$ cat src/rtl/mc_defs.sv
`timescale 1ns/1ps
// Shared encodings for the multicycle controller and its datapath:
// state codes, opcodes and the ALU / PC / operand-select encodings.
package mc_defs;

    typedef enum logic [3:0] {
        S_FETCH  = 4'd0,
        S_DECODE = 4'd1,
        S_MEMADR = 4'd2,
        S_MEMRD  = 4'd3,
        S_MEMWB  = 4'd4,
        S_MEMWR  = 4'd5,
        S_EXEC   = 4'd6,
        S_ALUWB  = 4'd7,
        S_BRANCH = 4'd8,
        S_ADDIEX = 4'd9,
        S_ADDIWB = 4'd10,
        S_JUMP   = 4'd11
    } state_e;

    localparam logic [5:0] OP_RTYPE = 6'b000000;
    localparam logic [5:0] OP_J     = 6'b000010;
    localparam logic [5:0] OP_BEQ   = 6'b000100;
    localparam logic [5:0] OP_ADDI  = 6'b001000;
    localparam logic [5:0] OP_LW    = 6'b100011;
    localparam logic [5:0] OP_SW    = 6'b101011;

    localparam logic [1:0] ALUOP_ADD   = 2'b00;
    localparam logic [1:0] ALUOP_SUB   = 2'b01;
    localparam logic [1:0] ALUOP_FUNCT = 2'b10;

    localparam logic [1:0] PCSRC_ALU    = 2'b00;
    localparam logic [1:0] PCSRC_ALUOUT = 2'b01;
    localparam logic [1:0] PCSRC_JUMP   = 2'b10;

    localparam logic [1:0] SRCB_REG     = 2'b00;
    localparam logic [1:0] SRCB_FOUR    = 2'b01;
    localparam logic [1:0] SRCB_IMM     = 2'b10;
    localparam logic [1:0] SRCB_IMM_SH2 = 2'b11;

endpackage

$ cat src/rtl/mc_control_fsm.sv
`timescale 1ns/1ps
// Multicycle MIPS-style controller: state register plus a single
// combinational process producing next state and all datapath controls.
module mc_control_fsm
    import mc_defs::*;
#(
    parameter logic USE_MEM_READY = 1'b1
) (
    input  logic       clk,
    input  logic       rst_n,
    input  logic [5:0] opcode,
    input  logic       zero,
    input  logic       mem_ready,
    output logic       IorD,
    output logic       MemWrite,
    output logic       IRWrite,
    output logic       RegDst,
    output logic       MemtoReg,
    output logic       RegWrite,
    output logic       ALUSrcA,
    output logic [1:0] ALUSrcB,
    output logic [1:0] ALUOp,
    output logic [1:0] PCSrc,
    output logic       pc_en,
    output logic       illegal_op,
    output logic [3:0] state
);

    state_e state_q, state_d;
    logic   ready;

    assign ready = mem_ready | ~USE_MEM_READY;
    assign state = state_q;

    always_ff @(posedge clk or negedge rst_n) begin
        if (!rst_n) state_q <= S_FETCH;
        else        state_q <= state_d;
    end

    always_comb begin
        state_d    = S_FETCH;
        IorD       = 1'b0;
        MemWrite   = 1'b0;
        IRWrite    = 1'b0;
        RegDst     = 1'b0;
        MemtoReg   = 1'b0;
        RegWrite   = 1'b0;
        ALUSrcA    = 1'b0;
        ALUSrcB    = SRCB_REG;
        ALUOp      = ALUOP_ADD;
        PCSrc      = PCSRC_ALU;
        pc_en      = 1'b0;
        illegal_op = 1'b0;
        case (state_q)
            S_FETCH: begin
                ALUSrcB = SRCB_FOUR;
                IRWrite = ready;
                pc_en   = ready;
                state_d = ready ? S_DECODE : S_FETCH;
            end
            S_DECODE: begin
                ALUSrcB = SRCB_IMM_SH2;
                case (opcode)
                    OP_LW, OP_SW: state_d = S_MEMADR;
                    OP_RTYPE:     state_d = S_EXEC;
                    OP_BEQ:       state_d = S_BRANCH;
                    OP_ADDI:      state_d = S_ADDIEX;
                    OP_J:         state_d = S_JUMP;
                    default: begin
                        state_d    = S_FETCH;
                        illegal_op = 1'b1;
                    end
                endcase
            end
            S_MEMADR: begin
                ALUSrcA = 1'b1;
                ALUSrcB = SRCB_IMM;
                if (opcode == OP_LW)      state_d = S_MEMRD;
                else if (opcode == OP_SW) state_d = S_MEMWR;
                else                      state_d = S_FETCH;
            end
            S_MEMRD: begin
                IorD    = 1'b1;
                state_d = ready ? S_MEMWB : S_MEMRD;
            end
            S_MEMWB: begin
                MemtoReg = 1'b1;
                RegWrite = 1'b1;
            end
            S_MEMWR: begin
                IorD     = 1'b1;
                MemWrite = ready;
                state_d  = ready ? S_FETCH : S_MEMWR;
            end
            S_EXEC: begin
                ALUSrcA = 1'b1;
                ALUOp   = ALUOP_FUNCT;
                state_d = S_ALUWB;
            end
            S_ALUWB: begin
                RegDst   = 1'b1;
                RegWrite = 1'b1;
            end
            S_BRANCH: begin
                ALUSrcA = 1'b1;
                ALUOp   = ALUOP_SUB;
                PCSrc   = PCSRC_ALUOUT;
                pc_en   = zero;
            end
            S_ADDIEX: begin
                ALUSrcA = 1'b1;
                ALUSrcB = SRCB_IMM;
                state_d = S_ADDIWB;
            end
            S_ADDIWB: RegWrite = 1'b1;
            S_JUMP: begin
                PCSrc = PCSRC_JUMP;
                pc_en = 1'b1;
            end
            default: state_d = S_FETCH;
        endcase
    end

endmodule

$ cat config.mk
export PLATFORM = ihp-sg13g2
export DESIGN_NAME = mc_control_fsm
export DESIGN_NICKNAME = d
export VERILOG_FILES = /design/src/rtl/mc_defs.sv /design/src/rtl/mc_control_fsm.sv
export SDC_FILE = /design/constraint.sdc
export NUM_CORES = 1
export LEC_CHECK = 0
export BUFFER_PORTS_ARGS = -buffer_cell sg13g2_buf_2
export CORE_AREA = 20 20 83 86
export DETAILED_ROUTE_END_ITERATION = 6
export DIE_AREA = 0 0 103 106
export GPL_TIMING_DRIVEN = 0
export PLACE_DENSITY_LB_ADDON = 0.15
export SLEW_MARGIN = 20
export SYNTH_ARGS = -nofsm -noshare
export SYNTH_HDL_FRONTEND = slang
export SYNTH_SLANG_ARGS = --single-unit
$ cat constraint.sdc
create_clock -name clk -period 1.1 [get_ports clk]
set_input_delay 0.055 -clock clk [delete_from_list [all_inputs] [get_ports clk]]
set_output_delay 0.055 -clock clk [all_outputs]
set_load 0.01 [all_outputs]
==> results.cfg, run 1 <==
[route]
wl_metal4_um = 0
drc_errors = 0
metal2Wirelength_um = 1355
wirelength_um = 2641
first_pass_iters = 2
routed_via_density = 5.436
ant_nets = 0
num_vias = 636
metal3WireLength_um = 1285
wl_per_cell_um = 22.57
drtIter0Drc = 41
top_layer = Metal3

[placed_design]
routabilityCongestion = 0.5248
portBuffers = 28
dp_cells = 111
dp_hpwl_um = 2198
dpl-instance-area_um2 = 1207

[grt]
grt_max_degree = 9
grt_usage_pct = 3.449
grt_pass1_vias = 725
grt_pass1_wl_um = 4276
gr-total-overflow = 0
antenna_found_initial = 0

[die]
row_count = 16
die_y_um = 106
io_pins = 29
die_w_um = 103
die_area_um2 = 10920
nWellTaps = 0
initial_utilization_pct = 24.47
core_um2 = 3774

[critical_path]
crit_type = flip-flop to output port
cp_slowest_cell = dfrbpq_1
end_kind = output port
worstPathMaxFanout = 8
path_cells = buf_8 -> buf_4 -> nor2b_2 -> nand2_2 -> nor4_2 -> buf_2
cp.required_ns = 1.04
worstSetupStartpointType = flip-flop
crit_arrival_ns = 0.97
crit_path_max_incr_delay_ns = 0.19

[run]
maxCapViolations = 0

[finish]
mostFrequentLayoutCells = buf_2 (34), nor2_1 (10), o21ai_1 (8)
layout.cells.non_filler = 117
stdcell_area_um2 = 1321
layout_commonest_cell = buf_2
largest_reg_flops = 4
antenna_cells = 0
synthToLayoutAreaGrowth_pct = 43.03
final_net_count = 129
layout-drive-gt1-share_pct = 43.59

[synthesis]
yosysSeqAreaShare_pct = 21.22
syn_inst = 79
synth_cell_types = 27
yosysWarnings = 1
ys_ff_latch = 4
synthesis.area_um2 = 923.5
syn-num-nets = 89
avgSynthCellArea_um2 = 11.69

[clocking]
cts_buffer_depth = 2
cts_tree = done
cts_num_sinks = 4
clockRootBuffer = buf_2
clkLatencyLatePin_ns = 0.13
cts.clk_slew.worst_paths_ns = 0.03
cts_max_level = 1
cts_inserted_buffers = 3

[timing]
final.hold.worst_slack_ns = 0.1157
slew_violations = 0
finalCriticalPeriod_ns = 1.027
hold_viol_final = 0
slew_headroom_pct = 92.81
worst_slew_pin_slew_ns = 0.1802
drv_fanout = 0
post-route-period-util_pct = 93.39
max_freq_mhz = 973.4
setup_violations = 0
clock_skew_ns = 0.001282

[pwr]
irDropWorstVdd_mv = 2.605
power_leakage_nw = 157.6
p_per_area_nw_per_um2 = 798.3
power_mw = 1.054

[hold_path]
hp-class = input pin to asynchronous set/reset pin

[outcome]
run_status = complete, no violations
## metal layers
metal | up-vias | GRT usage (%)
Metal1 | 347 | -
Metal3 | 0 | 5.859
Metal2 | 289 | 8.276
Metal5 | - | 0
Metal4 | 0 | 0
## power by group
group | switching, mW | internal, mW | total (mW)
clock network | 0.0343 | 0.0531 | 0.0875
logic | 0.339 | 0.352 | 0.691
registers | 0.0203 | 0.255 | 0.276
## through the flow
stage	utilization (%)	setup TNS (ns)	setup WS, ns
after floorplan	-	0	0.2291
after global placement	31.20	0	0.1556
after detailed placement	31.97	-0.0004523	-0.0004523
after CTS	33.32	0	0.01372
after global routing	35.00	-0.005451	-0.005451
final	35.00	0	0.07267
## final timing paths
| path | startpoint | to | slack, ns | depth (start not counted) |
|---|---|---|---|---|
| max in group asynchronous | rst_n | state[2]$_DFF_PN0_ | 0.96 | 1 |
| worst min register to register | state[3]$_DFF_PN0_ | state[0]$_DFF_PN0_ | 0.39 | 2 |
| worst max-delay path | state[0]$_DFF_PN0_ | illegal_op | 0.07 | 6 |
| min in group clk | opcode[3] | state[1]$_DFF_PN0_ | 0.13 | 2 |
| worst max register to register | state[1]$_DFF_PN0_ | state[1]$_DFF_PN0_ | 0.11 | 5 |
| worst min-delay path | rst_n | state[1]$_DFF_PN0_ | 0.12 | 1 |
## cell type report
type	count	area [um2]
inverter	2	10.89
multi-input combinational	68	691.3
buffer	5	63.50
sequential	4	199.6
fill	275	2453
clock buffer	3	27.22
timing repair buffer	35	328.4
## cell usage after synthesis
master	count	share of area, %
a21o_1	1	1.4
a21oi_1	4	3.9
a221oi_1	1	1.6
and2_1	4	3.9
and3_1	2	2.8
buf_1	1	0.79
buf_2	2	2.0
buf_4	1	1.6
buf_8	1	2.6
dfrbpq_1	4	21
inv_1	2	1.2
mux2_1	1	2.0
nand2_1	6	4.7
nand2b_1	6	5.9
nand2b_2	1	1.6
nand3_1	3	2.9
nor2_1	13	10
nor2b_1	3	2.9
nor3_1	5	4.9
nor4_1	1	1.2
nor4_2	1	2.4
o21ai_1	8	7.9
or2_1	3	2.9
or3_1	1	1.4
or4_1	1	1.6
xnor2_1	2	3.1
xor2_1	1	1.6
## critical path, delay by kind of cell, from the launching register on
family / cells / cell delay [ns]
buf+inv: 3 / 0.30
simple gates: 3 / 0.35
flops: 1 / 0.19
## cell families (layout without fill, tap and decap cells)
group | Yosys count | after routing | share of synthesized area [%]
xor gates and xnor gates | 3 | 3 | 4.715
muxes | 1 | 1 | 1.965
buffers and inverters | 7 | 45 | 8.055
and+or+nand+nor | 50 | 50 | 49.31
AOI/OAI and AO/OA | 14 | 14 | 14.73
DFF | 4 | 4 | 21.22
## timing repair
item                       CTS  global route
setup endpoints to repair    6             5
hold buffers                 0             0
pin swaps                    0             1
gates resized for setup      7            10
setup buffers                1             2
Note: power is estimated with default switching activity, not from simulation.
==> run 2, diff against run 1 <==
--- a/config.mk
+++ b/config.mk
@@ -11,6 +11,7 @@
 export DIE_AREA = 0 0 103 106
 export GPL_TIMING_DRIVEN = 0
 export PLACE_DENSITY_LB_ADDON = 0.15
+export RECOVER_POWER = 50
 export SLEW_MARGIN = 20
 export SYNTH_ARGS = -nofsm -noshare
 export SYNTH_HDL_FRONTEND = slang
==> results.cfg, run 2 (synthesis gave the netlist of run 1 again) <==
[route]
metal3WireLength_um = 1281
routed_via_density = 5.436
num_vias = 636
drc_errors = 0
wl_metal4_um = 0
first_pass_iters = 4
metal2Wirelength_um = 1368
ant_nets = 0
wl_per_cell_um = 22.65
wirelength_um = 2650
drtIter0Drc = 41

[critical_path]
worstSetupStartpointType = flip-flop
end_kind = output port
cp.required_ns = 1.04
path_cells = buf_4 -> buf_2 -> nor2b_2 -> nand2_2 -> nor4_2 -> buf_2
r2r_start = state[1]$_DFF_PN0_
cp_slowest_cell = dfrbpq_2
worstPathMaxFanout = 8
crit_arrival_ns = 0.98
crit_type = flip-flop to output port
crit_path_max_incr_delay_ns = 0.21
r2r_slack_ns = 0.11
worstRegToRegCells = 5
path_buf_inv = 3
cpMostUsedCell = buf_2
path_delay_family = buffers and inverters
r2r-end = state[1]$_DFF_PN0_

[grt]
grt_pass1_vias = 725
grt_usage_pct = 3.449
grt_pass1_wl_um = 4276
gr-total-overflow = 0
antenna_found_initial = 0
grt_max_degree = 9

[clocking]
cts_buffer_depth = 2
clockRootBuffer = buf_2
cts_max_level = 1
cts_inserted_buffers = 3
cts_tree = done
clkLatencyLatePin_ns = 0.13
cts_num_sinks = 4
cts.clk_slew.worst_paths_ns = 0.03
cts_hold_buffers = 0

[hold_path]
min_to = state[1]$_DFF_PN0_
hp-class = input pin to flip-flop
hp-start = opcode[3]
min_path_cells = 2

[finish]
synthToLayoutAreaGrowth_pct = 41.65
layout-drive-gt1-share_pct = 38.46
final_core_util_pct = 34.66
antenna_cells = 0
final_net_count = 129
largest_reg_flops = 4
final.fill_count = 278
mostFrequentLayoutCells = buf_2 (29), nor2_1 (11), buf_1 (9)
layout_commonest_cell = buf_2

[pwr]
internal_power_mw = 0.6512
pwr-share-comb_pct = 65.3
p_per_area_nw_per_um2 = 797.5
power.switching_mw = 0.3920
power_switching_share_pct = 37.57
power_leakage_nw = 157.5
power_mw = 1.043
p_clk_share_pct = 8.4
irDropWorstVdd_mv = 2.598
seqPwrFrac_pct = 26.4

[timing]
setup_violations = 0
slew_headroom_pct = 92.82
hold_viol_final = 0
tns_ns = 0
post-route-period-util_pct = 93.69
max_freq_mhz = 970.3
fin_ws_ns = 0.06942
slew_violations = 0
finalCriticalPeriod_ns = 1.031
final.hold.worst_slack_ns = 0.1304
drv_fanout = 0
worst_slew_pin_slew_ns = 0.1800
clock_skew_ns = 0.001514

[outcome]
run_status = complete, no violations

[placed_design]
place_ws_ns = -0.0004523
dp_hpwl_um = 2198
portBuffers = 28
routabilityCongestion = 0.5248

[die]
row_count = 16
initial_utilization_pct = 24.47
die_area_um2 = 10920
die_y_um = 106
core_um2 = 3774
nWellTaps = 0
die_w_um = 103
io_pins = 29

[run]
maxCapViolations = 0
-- run 2: power groups by stage --
stage          Clock [mW]  Sequential, mW  Combinational (mW)
2_1_floorplan           0           0.282               0.376
3_3_place_gp            0           0.277               0.609
3_5_place_dp            0           0.277               0.623
4_1_cts            0.0912           0.277               0.653
5_1_grt            0.0983           0.279               0.761
6_report           0.0871           0.275               0.681
-- run 2: repair_timing --
item / CTS / global route
pin swaps: 0 / 1
setup endpoints to repair: 6 / 5
gates resized for setup: 7 / 10
setup buffers: 1 / 2
-- run 2: cell type report --
class                   count  area [um2]  area share [%]
inverters                   2       10.89          0.8322
multi-input cells          68       687.7           52.57
flip-flops and latches      4       199.6           15.26
plain buffers               5       63.50           4.854
clock buffers               3       27.22           2.080
repair buffers             35       319.3           24.41
-- run 2: worst max-delay path by stage --
stage	start	end	depth (start not counted)
5_1_grt	state[1]$_DFF_PN0_	illegal_op	6
3_5_place_dp	state[1]$_DFF_PN0_	state[1]$_DFF_PN0_	5
4_1_cts	state[0]$_DFF_PN0_	illegal_op	6
2_1_floorplan	state[1]$_DFF_PN0_	state[1]$_DFF_PN0_	4
6_report	state[1]$_DFF_PN0_	illegal_op	6
3_3_place_gp	state[1]$_DFF_PN0_	state[1]$_DFF_PN0_	4
-- run 2: metrics by stage --
| stage | instance area (um2) | instances |
|---|---|---|
| finish | 1308 | 117 |
| global route | 1308 | 117 |
| CTS | 1257 | 115 |
| detailed placement | 1207 | 111 |
| global placement | 1178 | 107 |
| floorplan | 923.5 | 79 |
-- run 2: layer usage --
metal   global-route usage, %  vias up  part of all wire, %
Metal5                      0        -                    0
Metal4                      0        0                    0
Metal3                  5.859        0                   48
Metal2                  8.276      288                   52
Metal1                      -      348                    -
==> run 3, diff against run 2 <==
--- a/config.mk
+++ b/config.mk
@@ -6,11 +6,11 @@
 export NUM_CORES = 1
 export LEC_CHECK = 0
 export BUFFER_PORTS_ARGS = -buffer_cell sg13g2_buf_2
-export CORE_AREA = 20 20 83 86
+export CORE_AREA = 18 18 81 84
 export DETAILED_ROUTE_END_ITERATION = 6
-export DIE_AREA = 0 0 103 106
+export DIE_AREA = 0 0 99 102
 export GPL_TIMING_DRIVEN = 0
-export PLACE_DENSITY_LB_ADDON = 0.15
+export PLACE_DENSITY_LB_ADDON = 0.1
 export RECOVER_POWER = 50
 export SLEW_MARGIN = 20
 export SYNTH_ARGS = -nofsm -noshare
==> results.cfg, run 3 (synthesis gave the netlist of run 1 again) <==
[critical_path]
cp_slowest_cell = dfrbpq_2
worstPathMaxFanout = 8
path_buf_inv = 3
r2r_start = state[1]$_DFF_PN0_
crit_start = state[0]$_DFF_PN0_
cp-endpoint = illegal_op
end_kind = output port
worstSetupStartpointType = flip-flop
cp.required_ns = 1.04
crit_arrival_ns = 0.96
path_delay_family = simple AND/OR/NAND/NOR gates
crit_path_max_incr_delay_ns = 0.19
r2r-end = state[1]$_DFF_PN0_
crit_type = flip-flop to output port
r2r_slack_ns = 0.13
path_cells = buf_8 -> buf_4 -> nor2b_2 -> nand2_2 -> nor4_2 -> buf_2
worstRegToRegCells = 5
worst-path-stages = 6

[finish]
layout-drive-gt1-share_pct = 38.46
regArea_um2 = 201.4
layout_commonest_cell = buf_2
final.fill_count = 302
antenna_cells = 0
largest_reg_flops = 4
mostFrequentLayoutCells = buf_2 (28), nor2_1 (12), buf_1 (9)
multi_input_area_um2 = 684.0
final_net_count = 129
stdcell_area_um2 = 1312
synthToLayoutAreaGrowth_pct = 42.04

[placed_design]
dp_hpwl_um = 2195
routabilityCongestion = 0.4897
dpl-instance-area_um2 = 1207
place_ws_ns = -0.01844
portBuffers = 28

[grt]
antenna_found_initial = 0
grt_pass1_wl_um = 4132
grt_max_degree = 9
grt_usage_pct = 3.650
gr-total-overflow = 0
grt_pass1_vias = 689

[timing]
drv_fanout = 0
setup_violations = 0
slew_violations = 0
finalCriticalPeriod_ns = 1.011
fin_ws_ns = 0.08852
max_freq_mhz = 988.6
slew_headroom_pct = 92.99
post-route-period-util_pct = 91.95
clock_skew_ns = 0.002433
rsz0062_at_grt = false
worst_slew_pin_slew_ns = 0.1758
hold_viol_final = 0

[route]
drc_errors = 0
first_pass_iters = 2
ant_nets = 0
routed_via_density = 5.436
metal2Wirelength_um = 1350
drtIter0Drc = 34
metal3WireLength_um = 1265
wl_metal4_um = 2
wl_per_cell_um = 22.38
wirelength_um = 2618
num_vias = 636
top_layer = Metal4

[die]
initial_utilization_pct = 23.03
die_y_um = 102
row_count = 17
nWellTaps = 0
io_pins = 29
die_w_um = 99
core_um2 = 4010
die_area_um2 = 10100

[hold_path]
hp-class = input pin to flip-flop

[clocking]
cts.clk_slew.worst_paths_ns = 0.03
cts_buffer_depth = 2
cts_tree = done
cts_inserted_buffers = 3
cts_hold_buffers = 0
clockRootBuffer = buf_2
cts_num_sinks = 4
cts_max_level = 1
clkLatencyLatePin_ns = 0.14

[pwr]
p_per_area_nw_per_um2 = 796.2
power_leakage_nw = 169.5
irDropWorstVdd_mv = 3.565
power_mw = 1.044

[outcome]
run_status = complete, no violations

[run]
maxCapViolations = 0
[run 3: final cells by class]
type	count	area share [%]
multi-input cells	68	52.14
plain buffers	5	4.841
inverters	2	0.8299
flip-flops and latches	4	15.35
clock buffers	3	2.075
repair buffers	35	24.76
[run 3: power by group]
group          switching [mW]  internal [mW]
Clock                  0.0360         0.0531
Combinational           0.335          0.341
Sequential             0.0210          0.259
Total                   0.392          0.653
[run 3: worst min-delay path by stage]
| stage | startpoint | end | cells after the start |
|---|---|---|---|
| floorplan | opcode[3] | state[1]$_DFF_PN0_ | 1 |
| global placement | rst_n | state[0]$_DFF_PN0_ | 1 |
| detailed placement | rst_n | state[0]$_DFF_PN0_ | 1 |
| CTS | rst_n | state[1]$_DFF_PN0_ | 1 |
| global route | opcode[3] | state[1]$_DFF_PN0_ | 2 |
| finish | opcode[3] | state[1]$_DFF_PN0_ | 2 |
[run 3: metrics by stage]
step / cells / TNS [ns] / util (%) / hold slack, ns
after CTS: 116 / 0 / 31.72 / 0.1100
after global routing: 117 / 0 / 32.71 / 0.1456
after floorplan: 79 / 0 / - / 0.1367
final: 117 / 0 / 32.71 / 0.1237
after global placement: 107 / 0 / 29.37 / 0.2529
after detailed placement: 111 / -0.01844 / 30.09 / 0.2570
[run 3: routing by layer]
layer   track usage [%]  vias up
Metal1                -      350
Metal2            8.698      284
Metal3            6.132        2
Metal4                0        0
Metal5                0        -
[run 3: timing repair]
action / CTS / global route
gates resized for setup: 7 / 10
pin swaps: 0 / 0
setup buffers: 2 / 1
setup endpoints to repair: 7 / 6
cloned: 0 / 0
